===== src/rtl/multicycle_datapath.sv =====
// Datapath for the multicycle MIPS core: PC, IR, data/A/B/ALUOut registers,
// 32x32 register file and ALU, steered entirely by the controller's strobes.
module multicycle_datapath #(
    parameter logic [31:0] RESET_PC = 32'h0000_0000
) (
    input  logic        clk,
    input  logic        reset,
    input  logic        pcen,
    input  logic        irwrite,
    input  logic        regwrite,
    input  logic        alusrca,
    input  logic        iord,
    input  logic        memtoreg,
    input  logic        regdst,
    input  logic [1:0]  alusrcb,
    input  logic [1:0]  pcsrc,
    input  logic [3:0]  alucontrol,
    input  logic [31:0] readdata,
    output logic [5:0]  op,
    output logic [5:0]  funct,
    output logic        zero,
    output logic [31:0] adr,
    output logic [31:0] writedata
);

    logic [31:0] pc, ir, data, a, b, aluout;
    logic [31:0] rf [0:31];

    logic [4:0]  ra1, ra2, wa;
    logic [31:0] rd1, rd2, wd;
    logic [31:0] signimm, srca, srcb, alu_result, pc_next;

    function automatic logic [31:0] sign_ext(input logic [15:0] imm);
        sign_ext = {{16{imm[15]}}, imm};
    endfunction

    // Carry and overflow are discarded; SLT compares as two's complement.
    function automatic logic [31:0] alu(input logic [31:0] x, input logic [31:0] y,
                                        input logic [3:0] ctl);
        logic signed [31:0] xs, ys;
        xs = x;
        ys = y;
        case (ctl)
            4'b0000: alu = x & y;
            4'b0001: alu = x | y;
            4'b0010: alu = x + y;
            4'b0110: alu = x - y;
            4'b0111: alu = (xs < ys) ? 32'd1 : 32'd0;
            4'b1100: alu = ~(x | y);
            default: alu = 32'd0;
        endcase
    endfunction

    assign ra1 = ir[25:21];
    assign ra2 = ir[20:16];
    assign wa  = regdst ? ir[15:11] : ir[20:16];
    assign rd1 = (ra1 == 5'd0) ? 32'd0 : rf[ra1];
    assign rd2 = (ra2 == 5'd0) ? 32'd0 : rf[ra2];
    assign wd  = memtoreg ? data : aluout;

    assign signimm = sign_ext(ir[15:0]);

    always_comb begin
        srca = alusrca ? a : pc;
        srcb = b;
        case (alusrcb)
            2'b00: srcb = b;
            2'b01: srcb = 32'd4;
            2'b10: srcb = signimm;
            2'b11: srcb = {signimm[29:0], 2'b00};
            default: srcb = b;
        endcase
    end

    assign alu_result = alu(srca, srcb, alucontrol);
    assign zero       = (alu_result == 32'd0);

    always_comb begin
        pc_next = alu_result;
        case (pcsrc)
            2'b01: pc_next = aluout;
            2'b10: pc_next = {pc[31:28], ir[25:0], 2'b00};
            default: pc_next = alu_result;
        endcase
    end

    // State update: reset wins over every enable, including the RF write.
    always_ff @(posedge clk) begin
        if (reset) begin
            pc     <= RESET_PC;
            ir     <= 32'd0;
            data   <= 32'd0;
            a      <= 32'd0;
            b      <= 32'd0;
            aluout <= 32'd0;
            for (int i = 0; i < 32; i++) rf[i] <= 32'd0;
        end else begin
            if (pcen)    pc <= pc_next;
            if (irwrite) ir <= readdata;
            data   <= readdata;
            a      <= rd1;
            b      <= rd2;
            aluout <= alu_result;
            if (regwrite && (wa != 5'd0)) rf[wa] <= wd;
        end
    end

    assign op        = ir[31:26];
    assign funct     = ir[5:0];
    assign adr       = iord ? aluout : pc;
    assign writedata = b;

endmodule

===== config.mk =====
export PLATFORM = asap7
export DESIGN_NAME = multicycle_datapath
export DESIGN_NICKNAME = d
export VERILOG_FILES = /design/src/rtl/multicycle_datapath.sv
export SDC_FILE = /design/constraint.sdc
export NUM_CORES = 2
export LEC_CHECK = 0
export BUFFER_PORTS_ARGS = -buffer_cell BUFx4_ASAP7_75t_R
export CAP_MARGIN = 40
export CORE_MARGIN = 1
export CORE_UTILIZATION = 45
export CORNER = BC
export DETAILED_ROUTE_END_ITERATION = 8
export SLEW_MARGIN = 0
export SYNTH_ARGS = -nofsm -noshare
export SYNTH_HDL_FRONTEND = slang
export SYNTH_SLANG_ARGS = --single-unit

===== constraint.sdc =====
# times in ps, capacitances in fF
create_clock -name clk -period 1100 [get_ports clk]
set_clock_uncertainty 15 [all_clocks]
set_input_delay 275 -clock clk [delete_from_list [all_inputs] [get_ports clk]]
set_output_delay 275 -clock clk [all_outputs]
set_load 5 [all_outputs]

===== asap7_excerpts/config.mk =====
# Some lines of asap7/config.mk
# The design's config.mk overrides what is set with ?=.
export DONT_USE_CELLS          = *x1p*_ASAP7* *xp*_ASAP7*
export DONT_USE_CELLS          += SDF* ICG*
export PLACE_DENSITY ?= 0.60
export MIN_ROUTING_LAYER       ?= M2
export MIN_CLK_ROUTING_LAYER   ?= M4
export MAX_ROUTING_LAYER       ?= M7

===== asap7_excerpts/tech.lef =====
# Some lines of asap7/lef/asap7_tech_1x_201209.lef
LAYER M1
  TYPE ROUTING ;
  DIRECTION VERTICAL ;
  PITCH 0.036 ;
  WIDTH 0.018 ;
END M1
LAYER M2
  TYPE ROUTING ;
  DIRECTION HORIZONTAL ;
  WIDTH 0.018 ;
  PITCH 0.045 0.036 ;
END M2
LAYER M3
  TYPE ROUTING ;
  DIRECTION VERTICAL ;
  PITCH 0.036 ;
  WIDTH 0.018 ;
END M3
LAYER M4
  TYPE ROUTING ;
  DIRECTION HORIZONTAL ;
  PITCH 0.048 ;
  WIDTH 0.024 ;
END M4
LAYER M5
  TYPE ROUTING ;
  DIRECTION VERTICAL ;
  PITCH 0.048 ;
  WIDTH 0.024 ;
END M5
LAYER M6
  TYPE ROUTING ;
  DIRECTION HORIZONTAL ;
  PITCH 0.064 ;
  WIDTH 0.032 ;
END M6
LAYER M7
  TYPE ROUTING ;
  DIRECTION VERTICAL ;
  PITCH 0.064 ;
  WIDTH 0.032 ;
  TYPE ROUTING ;
  DIRECTION VERTICAL ;
END M7
# Some lines of asap7/lef/asap7sc7p5t_28_R_1x_220121a.lef
SITE asap7sc7p5t
  CLASS CORE ;
  SIZE 0.054 BY 0.270 ;
END asap7sc7p5t

===== asap7_excerpts/setRC.tcl =====
# Some lines of asap7/setRC.tcl
# Resistance in kohm and capacitance in fF, per um of wire. Final timing uses extracted values instead.
set_layer_rc -layer M2 -resistance 4.62311E-02 -capacitance 1.84542E-01
set_layer_rc -layer M3 -resistance 3.63251E-02 -capacitance 1.53955E-01
set_layer_rc -layer M4 -resistance 2.03083E-02 -capacitance 1.89434E-01
set_layer_rc -layer M5 -resistance 1.93005E-02 -capacitance 1.71593E-01
set_layer_rc -layer M6 -resistance 1.18619E-02 -capacitance 1.76146E-01
set_layer_rc -layer M7 -resistance 1.25311E-02 -capacitance 1.47030E-01
set_wire_rc -signal -resistance 3.23151E-02 -capacitance 1.73323E-01
set_wire_rc -clock -resistance 5.13971E-02 -capacitance 1.44549E-01

===== asap7_excerpts/cells.lib =====
/* Excerpt of the cell library that the flow read, with its values unchanged. Cells: for some kinds
   of gate, the type with the most total area after synthesis. Some cells of the worst setup path
   after synthesis are included. Delay tables are given for some arcs of that path. Of an arc's
   conditions, only those that set its delay on the path are kept. Further tables are examples, with
   their first few index points only. Units and nominal conditions, the same in each file, are given
   once. Other cells, attributes and tables are omitted. */
/* asap7/lib/NLDM/asap7sc7p5t_OA_RVT_FF_nldm_211120.lib.gz */
library (asap7sc7p5t_OA_RVT_FF_nldm_211120) {
  delay_model : table_lookup;
  capacitive_load_unit (1,ff);
  leakage_power_unit : "1pW";
  time_unit : "1ps";
  voltage_unit : "1V";
  nom_temperature : 0;
  nom_voltage : 0.77;
  operating_conditions (PVT_0P77V_0C) {
    process : 1;
    temperature : 0;
    voltage : 0.77;
  }
  cell (OAI21x1_ASAP7_75t_R) {
    area : 0.11664;
    leakage_power () {
      value : 91.5746;
    }
    pin (Y) {
      direction : output;
      function : "(!A1 * !A2) + (!B)";
      max_capacitance : 46.08;
    }
    pin (A1) {
      direction : input;
      capacitance : 1.23921;
      rise_capacitance : 1.23921;
      fall_capacitance : 1.22492;
    }
    pin (A2) {
      direction : input;
      capacitance : 1.07892;
      rise_capacitance : 1.07761;
      fall_capacitance : 1.07892;
    }
    pin (B) {
      direction : input;
      capacitance : 1.37889;
      rise_capacitance : 1.37827;
      fall_capacitance : 1.37889;
    }
  }
}
/* asap7/lib/NLDM/asap7sc7p5t_SIMPLE_RVT_FF_nldm_211120.lib.gz */
library (asap7sc7p5t_SIMPLE_RVT_FF_nldm_250407) {
  lu_table_template (delay_template_7x7) {
    variable_1 : input_net_transition;
    variable_2 : total_output_net_capacitance;
  }
  cell (FAx1_ASAP7_75t_R) {
    area : 0.20412;
    pin (CON) {
      direction : output;
      function : "(!A * !B) + (!A * !CI) + (!B * !CI)";
      max_capacitance : 46.08;
      timing () {
        related_pin : "A";
        timing_sense : negative_unate;
        timing_type : combinational;
        when : "(B * !CI)";
        cell_rise (delay_template_7x7) {
          index_1 ("5, 10, 20, 40, 80, 160, 320");
          index_2 ("0.72, 1.44, 2.88, 5.76, 11.52, 23.04, 46.08");
          values ( \
            "14.0461, 17.826, 25.3027, 40.1653, 69.8588, 129.158, 247.807", \
            "15.4004, 19.193, 26.6919, 41.5799, 71.2777, 130.575, 249.227", \
            "17.8778, 21.6702, 29.188, 44.1122, 73.8166, 133.172, 251.794", \
            "21.6388, 25.9933, 33.9715, 48.9465, 78.7115, 138.073, 256.703", \
            "27.0701, 32.2789, 41.6533, 58.1938, 88.3049, 147.743, 266.43", \
            "34.8214, 41.4563, 52.8938, 72.6557, 106.498, 167.01, 285.841", \
            "46.884, 55.0603, 69.4359, 94.0629, 134.407, 203.157, 324.664" \
          );
        }
      }
    }
    pin (SN) {
      direction : output;
      function : "(A * B * !CI) + (A * !B * CI) + (!A * B * CI) + (!A * !B * !CI)";
      max_capacitance : 46.08;
    }
    pin (A) {
      direction : input;
      capacitance : 2.04328;
      rise_capacitance : 2.04328;
      fall_capacitance : 2.0414;
    }
    pin (B) {
      direction : input;
      capacitance : 2.24198;
      rise_capacitance : 2.23871;
      fall_capacitance : 2.24198;
    }
    pin (CI) {
      direction : input;
      capacitance : 1.65129;
      rise_capacitance : 1.64904;
      fall_capacitance : 1.65129;
    }
  }
  cell (OR3x1_ASAP7_75t_R) {
    area : 0.08748;
    cell_leakage_power : 72.8067;
    leakage_power () {
      value : 72.8067;
    }
    pin (Y) {
      direction : output;
      function : "(A) + (B) + (C)";
      max_capacitance : 46.08;
    }
    pin (A) {
      direction : input;
      capacitance : 0.653695;
      rise_capacitance : 0.653695;
      fall_capacitance : 0.652467;
    }
    pin (B) {
      direction : input;
      capacitance : 0.613187;
      rise_capacitance : 0.60146;
      fall_capacitance : 0.613187;
    }
    pin (C) {
      direction : input;
      capacitance : 0.646268;
      rise_capacitance : 0.633163;
      fall_capacitance : 0.646268;
    }
  }
  cell (XOR2x2_ASAP7_75t_R) {
    area : 0.16038;
    pin (Y) {
      direction : output;
      function : "(A * !B) + (!A * B)";
      max_capacitance : 92.16;
      timing () {
        related_pin : "B";
        timing_sense : positive_unate;
        timing_type : combinational;
        when : "!A";
        cell_fall (delay_template_7x7) {
          index_1 ("5, 10, 20, 40, 80, 160, 320");
          index_2 ("1.44, 2.88, 5.76, 11.52, 23.04, 46.08, 92.16");
          values ( \
            "18.7684, 21.3454, 25.5791, 32.9361, 46.6419, 73.5055, 127.005", \
            "19.9638, 22.5394, 26.7768, 34.1398, 47.8468, 74.709, 128.215", \
            "22.293, 24.8665, 29.104, 36.4621, 50.1821, 77.0281, 130.538", \
            "26.215, 28.8467, 33.1533, 40.5727, 54.3173, 81.2004, 134.706", \
            "32.0822, 34.8474, 39.2838, 46.8419, 60.6801, 87.5854, 141.105", \
            "40.8643, 43.8479, 48.5042, 56.2633, 70.2208, 97.1453, 150.751", \
            "54.2014, 57.4921, 62.5937, 70.7328, 84.9856, 111.965, 165.488" \
          );
        }
      }
    }
    pin (A) {
      direction : input;
      capacitance : 0.995826;
      rise_capacitance : 0.918719;
      fall_capacitance : 0.995826;
    }
    pin (B) {
      direction : input;
      capacitance : 1.08174;
      rise_capacitance : 1.08174;
      fall_capacitance : 1.0752;
    }
  }
}
/* asap7/lib/NLDM/asap7sc7p5t_SEQ_RVT_FF_nldm_220123.lib */
library (asap7sc7p5t_SEQ_RVT_FF_nldm_220123) {
  power_lut_template (passive_power_template_7x1) {
    variable_1 : input_transition_time;
  }
  cell (DFFHQNx1_ASAP7_75t_R) {
    area : 0.2916;
    leakage_power () {
      value : 150.698;
    }
    pin (QN) {
      direction : output;
      function : "IQN";
      max_capacitance : 46.08;
    }
    pin (CLK) {
      direction : input;
      capacitance : 0.52201;
      rise_capacitance : 0.517449;
      fall_capacitance : 0.52201;
      internal_power () {
        when : "(!D * !QN)";
        fall_power (passive_power_template_7x1) {
          index_1 ("5, 10");
          values ( \
            "0.729938, 0.724046" \
          );
        }
      }
    }
    pin (D) {
      direction : input;
      capacitance : 0.62135;
      rise_capacitance : 0.62135;
      fall_capacitance : 0.619256;
    }
    ff (IQN,IQNN) {
      clocked_on : "CLK";
      next_state : "!D";
    }
  }
}

## The excerpt's cells in the synthesized netlist

Cells by type:

| library cell | count | area of all instances (µm²) |
|---|---|---|
| DFFHQNx1 | 1,184 | 345.254 |
| OAI21x1 | 1,106 | 129.004 |
| OR3x1 | 1,418 | 124.047 |
| XOR2x2 | 11 | 1.764 |
| FAx1 | 3 | 0.612 |
| other types (45) | 5,268 | 473.063 |
| total | 8,990 | 1,073.744 |

## Slew, load and delay along the worst setup path after synthesis

No wires, ideal clock.

| start of the path | value |
|---|---|
| path type | input port to output port |
| arrival at the input port | 275.0 ps |

Arc by arc:

| library cell | timing arc | transitions | input transition (ps) | load (fF) | arc delay (ps) |
|---|---|---|---|---|---|
| INVx2 | A to Y | rise to fall | 0.0 | 4.60 | 6.7 |
| BUFx2 | A to Y | fall to fall | 11.6 | 8.68 | 25.0 |
| BUFx3 | A to Y | fall to fall | 24.3 | 7.25 | 23.5 |
| AO21x1 | A2 to Y | fall to fall | 15.5 | 1.79 | 19.4 |
| AND2x2 | B to Y | fall to fall | 12.6 | 2.04 | 17.3 |
| FAx1 | A to CON | fall to rise | 8.8 | 2.73 | 25.6 |
| INVx1 | A to Y | rise to fall | 46.6 | 0.99 | 11.2 |
| OA211x2 | C to Y | fall to fall | 14.4 | 0.61 | 28.4 |
| OR4x1 | B to Y | fall to fall | 9.2 | 1.61 | 28.0 |
| AO221x1 | B2 to Y | fall to fall | 14.5 | 2.39 | 27.5 |
| AO21x1 | A1 to Y | fall to fall | 16.8 | 3.50 | 25.2 |
| OA21x2 | A2 to Y | fall to fall | 20.2 | 2.36 | 22.9 |
| OA21x2 | A2 to Y | fall to fall | 10.5 | 3.80 | 22.2 |
| OA21x2 | A1 to Y | fall to fall | 13.9 | 1.08 | 18.3 |
| XOR2x2 | B to Y | fall to fall | 7.3 | 0.98 | 18.5 |
| AOI221x1 | B1 to Y | fall to rise | 7.6 | 2.25 | 16.0 |
| AND5x1 | B to Y | rise to rise | 29.2 | 1.08 | 32.2 |
| AND5x2 | A to Y | rise to rise | 14.7 | 5.00 | 30.2 |

| end of the path | value |
|---|---|
| data arrival time | 673.1 ps |
| required time | 810.0 ps |
| path slack | 136.9 ps |

==> results.json <==
{
  "dp.cells": 8779,
  "reg2reg_depth": 9,
  "r2r_setup_slack_ps": 528,
  "wl_per_cell_um": 4.027,
  "syn_area_mm2": 0.001074,
  "yosysSeqAreaShare": 0.3215,
  "dr.pass1.iters": 6,
  "grt_use_m2": 0.3669,
  "ys_ff_latch": 1184,
  "track_usage": 0.1579,
  "dp_hpwl_um": 21440,
  "grt_pass1_vias": 72485,
  "grt_start_max_net_pins": 135,
  "routabilityCongestion": 0.6310,
  "synth_top_area_share": 0.3215,
  "rows": 180,
  "setup_viol": 0,
  "relSlewSlack": -0.1068,
  "overflow": 0,
  "multi_input_area_um2": 628.3,
  "use_m4": 0.05729,
  "ant_nets": 0,
  "cts_made_buffers": 67,
  "cts_buffer_depth": 3,
  "grt_busiest_layer": "M2",
  "core_mm2": 0.002372,
  "regToRegStartpoint": "ir[16]$_SDFFE_PP0P_",
  "outcome": "finished with violations",
  "die_width_um": 50.85,
  "synth_top_area_cell": "DFFHQNx1",
  "power_density_mw_per_mm2": 3897,
  "slew_viol_final": 30,
  "cts-resized-gates": 0,
  "num_io_pins": 126,
  "fin_crit_sh": 0.9247,
  "syn-num-nets": 9042,
  "final.min_clock_period_ps": 1017,
  "fin_area_mm2": 0.001095,
  "vias": 88135,
  "nets": 8456,
  "p_leak_nw": 743.5,
  "area_growth_pct": 1.954,
  "crit_required_ps": 810,
  "worstPathArrival_ps": 727,
  "cp-endpoint": "zero",
  "critical_path_peak_fanout": 47,
  "h-tree-depth": 3,
  "synthTopCellsByCount": "OR3x1, DFFHQNx1, OAI21x1",
  "fin_util": 0.4614,
  "timing.rr.end": "writedata[4]$_SDFF_PP0_",
  "async_reset_ff_frac": 0,
  "cap_viol_max_count": 0,
  "synth_top_flop_cell": "DFFHQNx1",
  "fmax_mhz": 983.1,
  "worstHoldPathType": "flop to flop",
  "cts_tree": "done",
  "drt_iter0_drc": 2395,
  "yosysMostFrequentCell": "OR3x1",
  "seq_area_um2": 345.5,
  "place_area_mm2": 0.001055,
  "dieArea_mm2": 0.002585,
  "wl_um": 35860,
  "crit_type": "primary input to output port",
  "post-cts-setup-buffers": 0,
  "clk_latency_ps": 81,
  "finalHoldViolCount": 0,
  "worst_pin_slew_ps": 354.2,
  "worstSetupStartpoint": "alusrca",
  "synth.distinct_cells": 50,
  "start_util": 0.4526,
  "num-fill-cells": 11720,
  "grt.m3_usage": 0.3185,
  "hold_buffers": 0,
  "violations": "max-slew violations",
  "via_per_inst": 9.897,
  "synth_area_per_cell_um2": 0.1194,
  "route.detailed.drc": 0,
  "grt_pass1_wl_um": 49220,
  "synth_area_leaders": "DFFHQNx1, OAI21x1, OR3x1, OA211x2, NAND2x1",
  "critPathLaunchType": "primary input",
  "cts_sinks": 1184,
  "fin_cells": 8905,
  "clk_pin_slew_ps": 14,
  "synthCells": 8990,
  "yosys_warnings": 1,
  "die_y_um": 50.85,
  "finalSetupTns_ps": 0,
  "ir_worst_vdd_mv": 3.828,
  "rsz0062_at_grt": "false",
  "cts-root-buf": "BUFx16f",
  "drive_gt1_frac": 0.2547,
  "power.total_mw": 4.267,
  "port-buffer-count": 125,
  "worstSetupEndpointType": "output port",
  "diodes": 0
}
[cells by family after synthesis]
kind of cell / Yosys count / share of synthesized area
buffers and inverters: 1616 / 0.09346
and+or+nand+nor: 3028 / 0.2483
adders and majority gates: 45 / 0.005703
DFF: 1184 / 0.3215
AOI/OAI and AO/OA: 3075 / 0.3247
xor gates and xnor gates: 42 / 0.006287
[critical path: stages]
cell and delay, ps:
BUFx4 18, BUFx3 31, AND2x2 37, AO21x1 31, XOR2x2 36, OR4x1 35
AO21x1 17, AO221x1 26, AND4x1 17, OAI21x1 9, AND4x1 22, AND3x2 26
AND4x1 22, AND5x1 31, AND5x2 28, BUFx4 22
[cells in the final DEF (no fill, tap or decap), types with 7 or more instances in the layout]
cell         n
NAND2x1    913
AND4x1      30
OAI22x1     73
OR2x2       51
AO21x1     504
OA211x2   1001
OR4x1       12
AND2x2     343
INVx1      621
MAJx2       42
AO31x2       7
XOR2x2      11
XNOR2x2     30
INVx3       12
AOI221x1    15
AO32x1      31
NOR2x1     120
BUFx4      124
AO221x1     23
OAI21x1   1106
BUFx2       10
AOI21x1     68
BUFx24      63
INVx2        9
AOI22x1     15
BUFx12      15
BUFx3      128
OA21x2     173
BUFx16f     49
DFFHQNx1  1176
BUFx6f      26
AO22x1      37
OR3x1     1418
BUFx4f       9
AND3x1     117
[stage by stage]
stage / setup slack (ps) / hold slack [ps]
global placement: 90.13 / 27.59
global route: 69.82 / 28.62
finish: 82.82 / 27.80
CTS: 88.78 / 28.17
floorplan: 136.9 / 25.35
detailed placement: 88.35 / 27.54
[power by group]
part	internal, mW	switching [mW]
Sequential	1.67	0.0369
Combinational	0.417	0.557
Clock	0.957	0.630
Total	3.04	1.22
[flip-flops by register name, summed over array words and instances, names as in the netlist]
name	count
a	32
aluout	32
data	32
ir	32
pc	32
rf	992
writedata	32
[per-layer routing]
| metal | up-vias | routed length (um) |
|---|---|---|
| M2 | 49557 | 12530 |
| M4 | 647 | 5343 |
| M5 | 20 | 853 |
| M3 | 7618 | 17100 |
| M1 | 30293 | - |
| M6 | 0 | 35 |
| M7 | - | 0 |
[worst min path at each step]
stage                                  start                       end  slack, ps  cells past startpoint
floorplan                pc[30]$_SDFFE_PP0P_       pc[30]$_SDFFE_PP0P_         25                      1
global placement    rf[25][13]$_SDFFCE_PN0P_  rf[25][13]$_SDFFCE_PN0P_         28                      2
detailed placement   rf[7][29]$_SDFFCE_PN0P_   rf[7][29]$_SDFFCE_PN0P_         28                      2
CTS                 rf[10][25]$_SDFFCE_PN0P_  rf[10][25]$_SDFFCE_PN0P_         28                      2
global route        rf[19][22]$_SDFFCE_PN0P_  rf[19][22]$_SDFFCE_PN0P_         29                      2
finish              rf[10][25]$_SDFFCE_PN0P_  rf[10][25]$_SDFFCE_PN0P_         28                      2
[layout make-up]
cell class                 count  area share
sequential                  1184      0.3156
clock inverter                15    0.001958
clock buffer                 104     0.03220
multi-input combinational   6190      0.5739
tap                          451     0.01201
timing repair buffer         327     0.03881
inverter                     634     0.02556
Power figures use the tool's default switching activity.
